[src/rtl/flit_stream_monitor.sv]
// Flit stream monitor: delimits packets, reports length/toggle summaries through one valid/ready slot.
// Summary appears one cycle after the close cycle. The input is never stalled; a summary that finds the slot full is dropped.
module flit_stream_monitor #(
  parameter int N       = 25,
  parameter int PAYLOAD = 20,
  parameter int MAX_LEN = 64,
  parameter int CNT_W   = 16,
  parameter int TOT_W   = 32
) (
  input  logic             clk,
  input  logic             rst,
  input  logic             in_valid,
  input  logic [N-1:0]     in_op1,
  input  logic [N-1:0]     in_op2,
  output logic             pkt_valid,
  input  logic             pkt_ready,
  output logic [CNT_W-1:0] pkt_len,
  output logic [CNT_W-1:0] pkt_toggles,
  output logic             pkt_len_err,
  output logic [TOT_W-1:0] total_toggles,
  output logic [7:0]       drop_cnt,
  output logic             busy
);

  localparam int FW  = 2 * N;
  localparam int D_W = $clog2(FW + 1);

  typedef enum logic {IDLE, RECV} state_t;

  state_t           state, state_n;
  logic [FW-1:0]    flit, prev_flit, diff;
  logic [D_W-1:0]   d;
  logic [CNT_W-1:0] len_acc, len_n, tog_acc, tog_n, tog_sum;
  logic [CNT_W-1:0] close_len, close_tog;
  logic [CNT_W:0]   tog_wide;
  logic [TOT_W:0]   tot_wide;
  logic             close, load, pop;

  assign flit = {in_op2, in_op1};
  assign diff = flit ^ prev_flit;

  always_comb begin
    d = '0;
    for (int i = 0; i < FW; i++) begin
      d = d + D_W'(diff[i]);
    end
  end

  // A packet's first flit starts its toggle sum from zero rather than from the stale accumulator.
  assign tog_wide = {1'b0, (state == RECV) ? tog_acc : {CNT_W{1'b0}}} + (CNT_W+1)'(d);
  assign tog_sum  = tog_wide[CNT_W] ? {CNT_W{1'b1}} : tog_wide[CNT_W-1:0];
  assign tot_wide = {1'b0, total_toggles} + (TOT_W+1)'(d);

  always_comb begin
    state_n   = state;
    len_n     = len_acc;
    tog_n     = tog_acc;
    close     = 1'b0;
    close_len = len_acc;
    close_tog = tog_acc;
    case (state)
      IDLE: begin
        if (in_valid) begin
          state_n = RECV;
          len_n   = CNT_W'(1);
          tog_n   = tog_sum;
        end
      end
      RECV: begin
        if (in_valid && (len_acc < CNT_W'(MAX_LEN - 1))) begin
          len_n = len_acc + CNT_W'(1);
          tog_n = tog_sum;
        end else begin
          close   = 1'b1;
          state_n = IDLE;
          len_n   = '0;
          tog_n   = '0;
          if (in_valid) begin
            close_len = CNT_W'(MAX_LEN);
            close_tog = tog_sum;
          end
        end
      end
      default: state_n = IDLE;
    endcase
  end

  assign pop  = pkt_valid && pkt_ready;
  assign load = close && (!pkt_valid || pkt_ready);
  assign busy = (state == RECV);

  always_ff @(posedge clk or posedge rst) begin
    if (rst) begin
      state         <= IDLE;
      prev_flit     <= '0;
      len_acc       <= '0;
      tog_acc       <= '0;
      total_toggles <= '0;
    end else begin
      state   <= state_n;
      len_acc <= len_n;
      tog_acc <= tog_n;
      if (in_valid) begin
        prev_flit     <= flit;
        total_toggles <= tot_wide[TOT_W] ? {TOT_W{1'b1}} : tot_wide[TOT_W-1:0];
      end
    end
  end

  // Report slot: load and pop in the same cycle keeps pkt_valid high.
  always_ff @(posedge clk or posedge rst) begin
    if (rst) begin
      pkt_valid   <= 1'b0;
      pkt_len     <= '0;
      pkt_toggles <= '0;
      pkt_len_err <= 1'b0;
      drop_cnt    <= '0;
    end else begin
      if (load) begin
        pkt_valid   <= 1'b1;
        pkt_len     <= close_len;
        pkt_toggles <= close_tog;
        pkt_len_err <= (close_len != CNT_W'(PAYLOAD));
      end else if (pop) begin
        pkt_valid <= 1'b0;
      end
      if (close && !load && (drop_cnt != 8'hFF)) begin
        drop_cnt <= drop_cnt + 8'd1;
      end
    end
  end

endmodule

[config.mk]
export PLATFORM = ihp-sg13g2
export DESIGN_NAME = flit_stream_monitor
export DESIGN_NICKNAME = d
export VERILOG_FILES = /design/src/rtl/flit_stream_monitor.sv
export SDC_FILE = /design/constraint.sdc
export NUM_CORES = 1
export LEC_CHECK = 0
export ABC_AREA = 1
export BUFFER_PORTS_ARGS = -buffer_cell sg13g2_buf_2
export CAP_MARGIN = 20
export CELL_PAD_IN_SITES_DETAIL_PLACEMENT = 0
export CELL_PAD_IN_SITES_GLOBAL_PLACEMENT = 2
export CORE_ASPECT_RATIO = 1.1
export CORE_MARGIN = 20
export CORE_UTILIZATION = 30
export DETAILED_ROUTE_END_ITERATION = 10
export PLACE_DENSITY_LB_ADDON = 0.1
export SLEW_MARGIN = 0
export SYNTH_ARGS = -nofsm -noshare
export SYNTH_HDL_FRONTEND = slang
export SYNTH_SLANG_ARGS = --single-unit
[constraint.sdc]
create_clock -name clk -period 8.66 [get_ports clk]
set_input_delay 0.866 -clock clk [delete_from_list [all_inputs] [get_ports clk]]
set_output_delay 0.866 -clock clk [all_outputs]
set_load 0.05 [all_outputs]
==> metrics.txt, run 1 <==
detailed router's first-iteration violation count 187; max-cap viol count 0; sum of net half-perimeters after detailed placement 26100 um; upper clock frequency limit 0.194 GHz; total grt overflow 0; GR Util All Layers 5.90%; Metal2 track demand over resource in global routing 14.6%; pin count of the biggest net entering global routing 17; Final GP Congestion 0.506; DIE AREA 74400 um2; peak per-stage delay on the critical path 0.28 ns; number of port buffers 119; number of failing setup endpoints in the final timing report 0; Net count, final 1385; area of all sequential standard cells 6760 um2; biggest area consumer among synthesized cells dfrbpq_1; placement-stage cell area 17500 um2; result of the run complete, but fails checks; Seq/Total Area, Yosys 41.6%; kind of end point of the critical path flip-flop; drt first pass iters 4; hold violation total from the final report 0; quantity of hold-fixing buffers added after cts 0; Seq cells post-synth 138; count of cells resized by post-cts repair 0; data required time of the worst path 8.91 ns; violations in the final reports fanout limit; mean post-synth cell area 14.3 um2; slew margin rel. 81.8%; synthesized cell area 16200 um2; slowest cell on the critical path nand3_1; Hold/Removal Path Class reg -> reg; width of the die 262 um; global-route wire length before repair 51400 um; count of inserted tapcells 0; core footprint 52700 um2; Placed Cells 1280; max-fanout violation count 1; Clock Path Buffers 3; Yosys warnings 1; vias per std cell 5.53; number of sinks on the clock net 138; Area Overhead vs Synth 17.1%; fraction of final layout cells with drive strength greater than 1 16.4%; number of buffers added for setup after CTS 0; most numerous cell in the Yosys netlist nand2_1; synth cell count leaders nand2_1, dfrbpq_1, inv_1; count of nets left with antenna violations after detail routing 0; RSZ-0062 raised after global routing false; clock tree root driver cell buf_8; # IOs 129; predominant post-synthesis flop cell dfrbpq_1; Total Negative Setup Slacks 0 ns; number of global-route vias before repair 8005; detailed-route wire length per cell 24.5 um; TritonCTS Buffers 49; worst clock skew on the final layout 0.0106 ns; Starting Density 30.8%; number of design rule violations left after detail routing 0; Worst EP arrival 5.41 ns; final routed wirelength across all metal layers 32800 um; number of cells in the finished layout apart from fillers 1339; kind of critical path in -> reg; global routing usage on Metal3 9.51%; Syn Inst Count 1133; Metal4 usage in global routing 0%; largest fanout on the critical path 8; # H-tree levels 5; antenna violations before repair 0; fraction of synthesized cell area taken by the top area cell type 41.6%; filler instances 3520; chip height 284 um; CTS tree built; via total after detailed routing 7400; number of distinct standard cells referenced by the synthesized netlist 32; most area-consuming cells after synthesis dfrbpq_1, nand2_1, xnor2_1, nand3_1, mux2_1; category of the worst setup path launch point primary input; Slew Limit Fails 0; Clock transition at path regs 0.03 ns; minimum clock period 5.16 ns; Tightest Pin Transition 0.457 ns; Most Used Layer, Global Route Metal2; final non-filler cell area 19000 um2; standard-cell rows 63; cell repeated most along the worst path nand3_1; n_diodes 0; combined area of the multi-input logic cells 8460 um2; final period utilization 59.6%; Skew-Pair Late Insertion Delay 0.38 ns
[sequential cells by signal, indices dropped and copies added (netlist names)]
signal	flops
pkt_len_err	1
prev_flit	50
tog_acc	16
pkt_valid	1
drop_cnt	8
pkt_toggles	16
len_acc	6
total_toggles	32
pkt_len	7
busy	1
[placed cells by master (no fill, tap or decap), types with 2 or more instances in the layout]
cell type    n
buf_1       55
nor4_1       3
a22oi_1      6
a21o_1       7
nand2b_1    36
xnor2_1     95
mux2_1      51
dfrbpq_1   138
nor2b_2      3
nor2_1      81
o21ai_1     34
nand2_2     27
or2_1        3
a21oi_2     11
nand2_1    198
nand3_1    123
buf_2      119
a21oi_1     58
nor2_2       7
nand4_1      2
nor3_1      14
buf_16      16
xor2_1      43
nor2b_1     13
and2_1      12
tielo        9
buf_8       33
nor3_2       3
inv_1      136
[worst max-delay path: cells and delay by family]
kind / cells / cell delay (ns)
simple gates: 31 / 3.23
compound gates: 1 / 0.20
buf+inv: 3 / 0.45
xor+xnor: 4 / 0.66
[final timing paths]
| path | startpoint | to | slack, ns | cells past startpoint |
|---|---|---|---|---|
| max | in_op1[13] | tog_acc[10] | 3.50 | 39 |
| min reg2reg | drop_cnt[6] | drop_cnt[6] | 0.29 | 1 |
| min | drop_cnt[6] | drop_cnt[6] | 0.29 | 1 |
| max reg2reg | prev_flit[13] | tog_acc[10] | 3.85 | 38 |
| max in group asynchronous | rst | pkt_len[6] | 6.75 | 7 |
| min in group asynchronous | rst | total_toggles[19] | 0.77 | 2 |
[final cells by class]
class | count | area share [%]
clock buffer | 49 | 7.91
clock inverter | 10 | 0.286
inverter | 127 | 3.64
multi-input combinational | 832 | 44.5
sequential | 138 | 35.5
tie | 9 | 0.343
timing repair buffer | 174 | 7.78
[cells by family after synthesis]
| family | share of synthesized area, % |
|---|---|
| compound gates | 7.07 |
| xor+xnor | 12.3 |
| buf+inv | 6.26 |
| flops | 41.6 |
| mux | 5.70 |
| other cells | 0.0447 |
| simple gates | 27.0 |
[per-stage QoR]
stage                     worst slack [ns]  hold WS, ns  utilization (%)
after floorplan                       4.14        0.285                -
after global placement                3.13        0.294             33.1
after detailed placement              3.06        0.292             33.1
after CTS                             3.44        0.300             36.1
after global routing                  2.82        0.315             36.1
final                                 3.50        0.293             36.1
[routing by layer]
layer	wire length [um]	part of all wire, %	vias up
Metal1	-	-	4130
Metal2	18500	56	3254
Metal3	14200	43	16
Metal4	75	0.23	0
Metal5	0	0	-
Power of run 1 is left out: the tool's default activity adds up to more than one toggle a clock period on the data nets, which glitch-free logic cannot reach.
==> inputs of run 2 (changes only) <==
Clock period 8.66 ns to 5.2 ns, I/O delays scaled along.
==> run 2 against run 1 <==
Effect of this change:
- the flow still finishes with violations (fanout limit)
- worst setup slack got worse by 2.9 ns
- register-to-register slack got worse by 3.2 ns
- clock skew decreased by 0.0033 ns
- critical endpoint is now total_toggles[16]
- cell count about the same
- sequential share of layout area about the same
- design area about the same
- global-route usage about the same
- flip-flop and latch count unchanged
- non-clock buffer count increased by 1
- via count increased by 0.11%
- wire length decreased by 0.95%
==> metrics.txt, run 2 (synthesized netlist as in run 1, its figures left out) <==
result of the run complete, but fails checks; violations in the final reports fanout limit; drt first pass iters 4; core footprint 52700 um2; total grt overflow 0; vias per std cell 5.53; registers with the highest flip-flop counts prev_flit (50), total_toggles (32); most frequent cells in the layout nand2_1, dfrbpq_1, inv_1; clock tree root driver cell buf_8; detailed-route wire length per cell 24.2 um; Tightest Pin Transition 0.437 ns; Clock transition at path regs 0.02 ns; quantity of hold-fixing buffers added after cts 0; antenna violations before repair 0; cell repeated most along the worst path nand2_2; final routed wirelength across all metal layers 32500 um; Final GP Congestion 0.506; CTS tree built; number of buffers added for setup after CTS 0; n_diodes 0; worst clock skew on the final layout 0.00737 ns; Worst EP arrival 4.81 ns; sum of net half-perimeters after detailed placement 25900 um; Skew-Pair Late Insertion Delay 0.38 ns; upper clock frequency limit 0.220 GHz; Bufs and invs on worst path 3; post-route core utilization 36.1%; hold violation total from the final report 0; minimum clock period 4.55 ns; register with the most flip-flops prev_flit; crit-path leading delay family simple AND/OR/NAND/NOR gates; width of the die 262 um; number of failing setup endpoints in the final timing report 0; number of port buffers 119; kind of critical path in -> reg; Net count, final 1386; slowest cell on the critical path xnor2_1; worst hold slack across all endpoints 0.294 ns; max-cap viol count 0; filler instances 3462; Hold/Removal Path Class reg -> reg; pin count of the biggest net entering global routing 17; global-route wire length before repair 51300 um; category of the worst setup path launch point primary input; # IOs 129; standard-cell rows 63; RSZ-0062 raised after global routing false; data required time of the worst path 5.45 ns; Clock Path Buffers 3; via total after detailed routing 7408; largest fanout on the critical path 8; DIE AREA 74400 um2; count of cells resized by post-cts repair 0; chip height 284 um; count of nets left with antenna violations after detail routing 0; fraction of final layout cells with drive strength greater than 1 16.6%; Total Negative Setup Slacks 0 ns; TritonCTS Buffers 49; kind of end point of the critical path flip-flop; max-fanout violation count 1; Largest register FFs 50; detailed router's first-iteration violation count 187; peak per-stage delay on the critical path 0.20 ns; slew margin rel. 82.6%; most common cell after layout, fill and taps aside nand2_1; Slew Limit Fails 0; number of sinks on the clock net 138; number of design rule violations left after detail routing 0; Area Overhead vs Synth 17.1%; # H-tree levels 5; final period utilization 87.6%; count of inserted tapcells 0; Starting Density 30.8%; number of global-route vias before repair 8025; GR Util All Layers 5.88%
-- run 2: layout make-up --
| class | count | area, um2 | share of cell area, % |
|---|---|---|---|
| Sequential cell | 138 | 6760 | 35.5 |
| Clock inverter | 10 | 54.4 | 0.286 |
| Timing Repair Buffer | 175 | 1490 | 7.83 |
| Tie cell | 9 | 65.3 | 0.343 |
| Multi-Input combinational cell | 832 | 8460 | 44.5 |
| Clock buffer | 49 | 1500 | 7.90 |
| Inverter | 127 | 693 | 3.64 |
-- run 2: final timing paths --
| path | endpoint | start | slack [ns] | depth (start not counted) |
|---|---|---|---|---|
| worst max-delay path | total_toggles[16] | in_op1[13] | 0.65 | 43 |
| worst min-delay path | drop_cnt[4] | drop_cnt[4] | 0.29 | 1 |
| worst max register to register | total_toggles[16] | prev_flit[13] | 0.66 | 42 |
| worst min register to register | drop_cnt[4] | drop_cnt[4] | 0.29 | 1 |
| max in group asynchronous | pkt_toggles[0] | rst | 3.56 | 6 |
| min in group asynchronous | prev_flit[41] | rst | 0.51 | 2 |
-- run 2: per-stage QoR --
| stage | setup slack [ns] | cells | cell area, um2 |
|---|---|---|---|
| floorplan | 1.03 | 1141 | 16300 |
| global placement | 0.296 | 1281 | 17500 |
| detailed placement | 0.195 | 1281 | 17500 |
| CTS | 0.580 | 1340 | 19000 |
| global route | 0.0265 | 1340 | 19000 |
| finish | 0.645 | 1340 | 19000 |
-- run 2: metal layers --
| metal | wire (um) | GRT usage, % |
|---|---|---|
| Metal2 | 18200 | 14.5 |
| Metal3 | 14100 | 9.51 |
| Metal4 | 155 | 0 |
| Metal5 | 0 | 0 |
Power of run 2 is left out for the same reason.
==> inputs of run 3 (changes only) <==
--- a/config.mk
+++ b/config.mk
@@ -15,5 +15,5 @@
 export CORE_UTILIZATION = 30
 export DETAILED_ROUTE_END_ITERATION = 10
-export PLACE_DENSITY_LB_ADDON = 0.1
+export PLACE_DENSITY_LB_ADDON = 0.12
 export SLEW_MARGIN = 0
 export SYNTH_ARGS = -nofsm -noshare
==> constraint.sdc (replaced) <==
create_clock -name clk -period 5.2 [get_ports clk]
set_input_delay 0.52 -clock clk [delete_from_list [all_inputs] [get_ports clk]]
set_output_delay 0.52 -clock clk [all_outputs]
set_load 0.005 [all_outputs]
==> run 3 against run 2 <==
Effect of this change:
- cell count grew 0.67%
- clock-buffer cell count is the same
- critical path depth shrank 1
- core utilization grew 0.14 points
- critical path type unchanged
- flip-flop and latch count is the same
- the run still ends with fanout limit unresolved
- worst hold slack lost 0.0045 ns
- first-iteration DRC count shrank 3.2%
- global-route usage is essentially flat
- maximum frequency grew 1.3%
- highest routed layer unchanged
- non-clock buffer count grew 9
- wire length shrank 0.24%
==> metrics.txt, run 3 (synthesized netlist as in run 1, its figures left out) <==
result of the run complete, but fails checks; violations in the final reports fanout limit; Hold EP drop_cnt[6]; clock tree root driver cell buf_8; detailed router's first-iteration violation count 181; width of the die 262 um; Tightest Pin Transition 0.443 ns; slowest cell on the critical path xor2_1; minimum clock period 4.50 ns; combined area of the multi-input logic cells 8460 um2; via total after detailed routing 7479; Area Overhead vs Synth 17.6%; filler instances 3492; post-route core utilization 36.3%; kind of critical path in -> reg; standard-cell rows 63; worst clock skew on the final layout 0.00565 ns; pin count of the biggest net entering global routing 17; number of global-route vias before repair 8072; largest fanout on the critical path 8; count of nets left with antenna violations after detail routing 0; final routed wirelength across all metal layers 32400 um; slew margin rel. 82.3%; chip height 284 um; upper clock frequency limit 0.222 GHz; Hold Path Stages 1; n_diodes 0; registers with the highest flip-flop counts prev_flit (50), total_toggles (32); # IOs 129; number of cells traversed by the worst register-to-register path 41; most frequent cells in the layout nand2_1, dfrbpq_1, inv_1; max-cap viol count 0; Worst EP arrival 4.74 ns; number of port buffers 119; Net count, final 1395; fraction of final layout cells with drive strength greater than 1 16.6%; detailed-route wire length per cell 24.0 um; GR Util All Layers 5.84%; RSZ-0062 raised after global routing false; antenna violations before repair 0; Skew-Pair Late Insertion Delay 0.37 ns; global-route wire length before repair 50900 um; register-to-register path setup slack 0.73 ns; Total Negative Setup Slacks 0 ns; number of failing setup endpoints in the final timing report 0; max-fanout violation count 1; Clock Path Buffers 3; sum of net half-perimeters after detailed placement 25900 um; register with the most flip-flops prev_flit; DIE AREA 74400 um2; # H-tree levels 5; Clock transition at path regs 0.03 ns; hold violation total from the final report 0; most common cell after layout, fill and taps aside nand2_1; launch point of the critical path in_op1[13]; peak per-stage delay on the critical path 0.19 ns; number of design rule violations left after detail routing 0; Hold Crit Start drop_cnt[6]; vias per std cell 5.54; Final GP Congestion 0.506; count of inserted tapcells 0; data required time of the worst path 5.44 ns; Largest register FFs 50; worst hold slack across all endpoints 0.290 ns; Slew Limit Fails 0; category of the worst setup path launch point primary input; TritonCTS Buffers 49; total grt overflow 0; worst flop-to-flop path endpoint total_toggles[17]; drt first pass iters 4; Starting Density 30.8%; quantity of hold-fixing buffers added after cts 0; kind of end point of the critical path flip-flop; core footprint 52700 um2; Hold/Removal Path Class reg -> reg; cell repeated most along the worst path nand2_2; CTS tree built; final period utilization 86.5%; area of all sequential standard cells 6760 um2; Crit Reg-Reg Startpoint prev_flit[13]; number of sinks on the clock net 138
-- run 3: worst max path at each step --
| stage | to | slack, ns | depth (start not counted) |
|---|---|---|---|
| 2_1_floorplan | total_toggles[25] | 1.05 | 39 |
| 3_3_place_gp | total_toggles[17] | 0.28 | 44 |
| 3_5_place_dp | total_toggles[8] | 0.16 | 44 |
| 4_1_cts | total_toggles[11] | 0.55 | 43 |
| 5_1_grt | total_toggles[19] | 0.005 | 41 |
| 6_report | total_toggles[17] | 0.70 | 42 |
-- run 3: timing repair --
action	CTS	global route
setup endpoints to repair	0	16
resized for setup	0	2
setup buffers	0	8
-- run 3: per-stage QoR --
stage | std cells | worst slack [ns] | area [um2]
after floorplan | 1141 | 1.05 | 16300
after global placement | 1282 | 0.277 | 17500
after detailed placement | 1282 | 0.164 | 17500
after CTS | 1341 | 0.554 | 19000
after global routing | 1349 | 0.00468 | 19100
final | 1349 | 0.702 | 19100
-- run 3: area by class of cell --
| type | instances | share of cell area [%] |
|---|---|---|
| Inverter | 127 | 3.63 |
| Timing Repair Buffer | 184 | 8.19 |
| Clock inverter | 10 | 0.285 |
| Multi-Input combinational cell | 832 | 44.3 |
| Sequential cell | 138 | 35.4 |
| Clock buffer | 49 | 7.87 |
| Tie cell | 9 | 0.342 |
-- run 3: worst max-delay path, delay by kind of cell --
family                 cells  cell delay, ns
buffers and inverters      5            0.44
AO/OA/AOI/OAI              3            0.21
XOR/XNOR                  12            1.77
AND/OR/NAND/NOR           22            1.77
-- run 3: routing by layer --
metal	wire, um	share of wire [%]	up-vias	track usage [%]
Metal5	0	0	-	0
Metal4	52	0.16	0	0
Metal3	14600	45	10	9.80
Metal2	17700	55	3321	14.0
Metal1	-	-	4148	-
Power of run 3 is left out for the same reason.
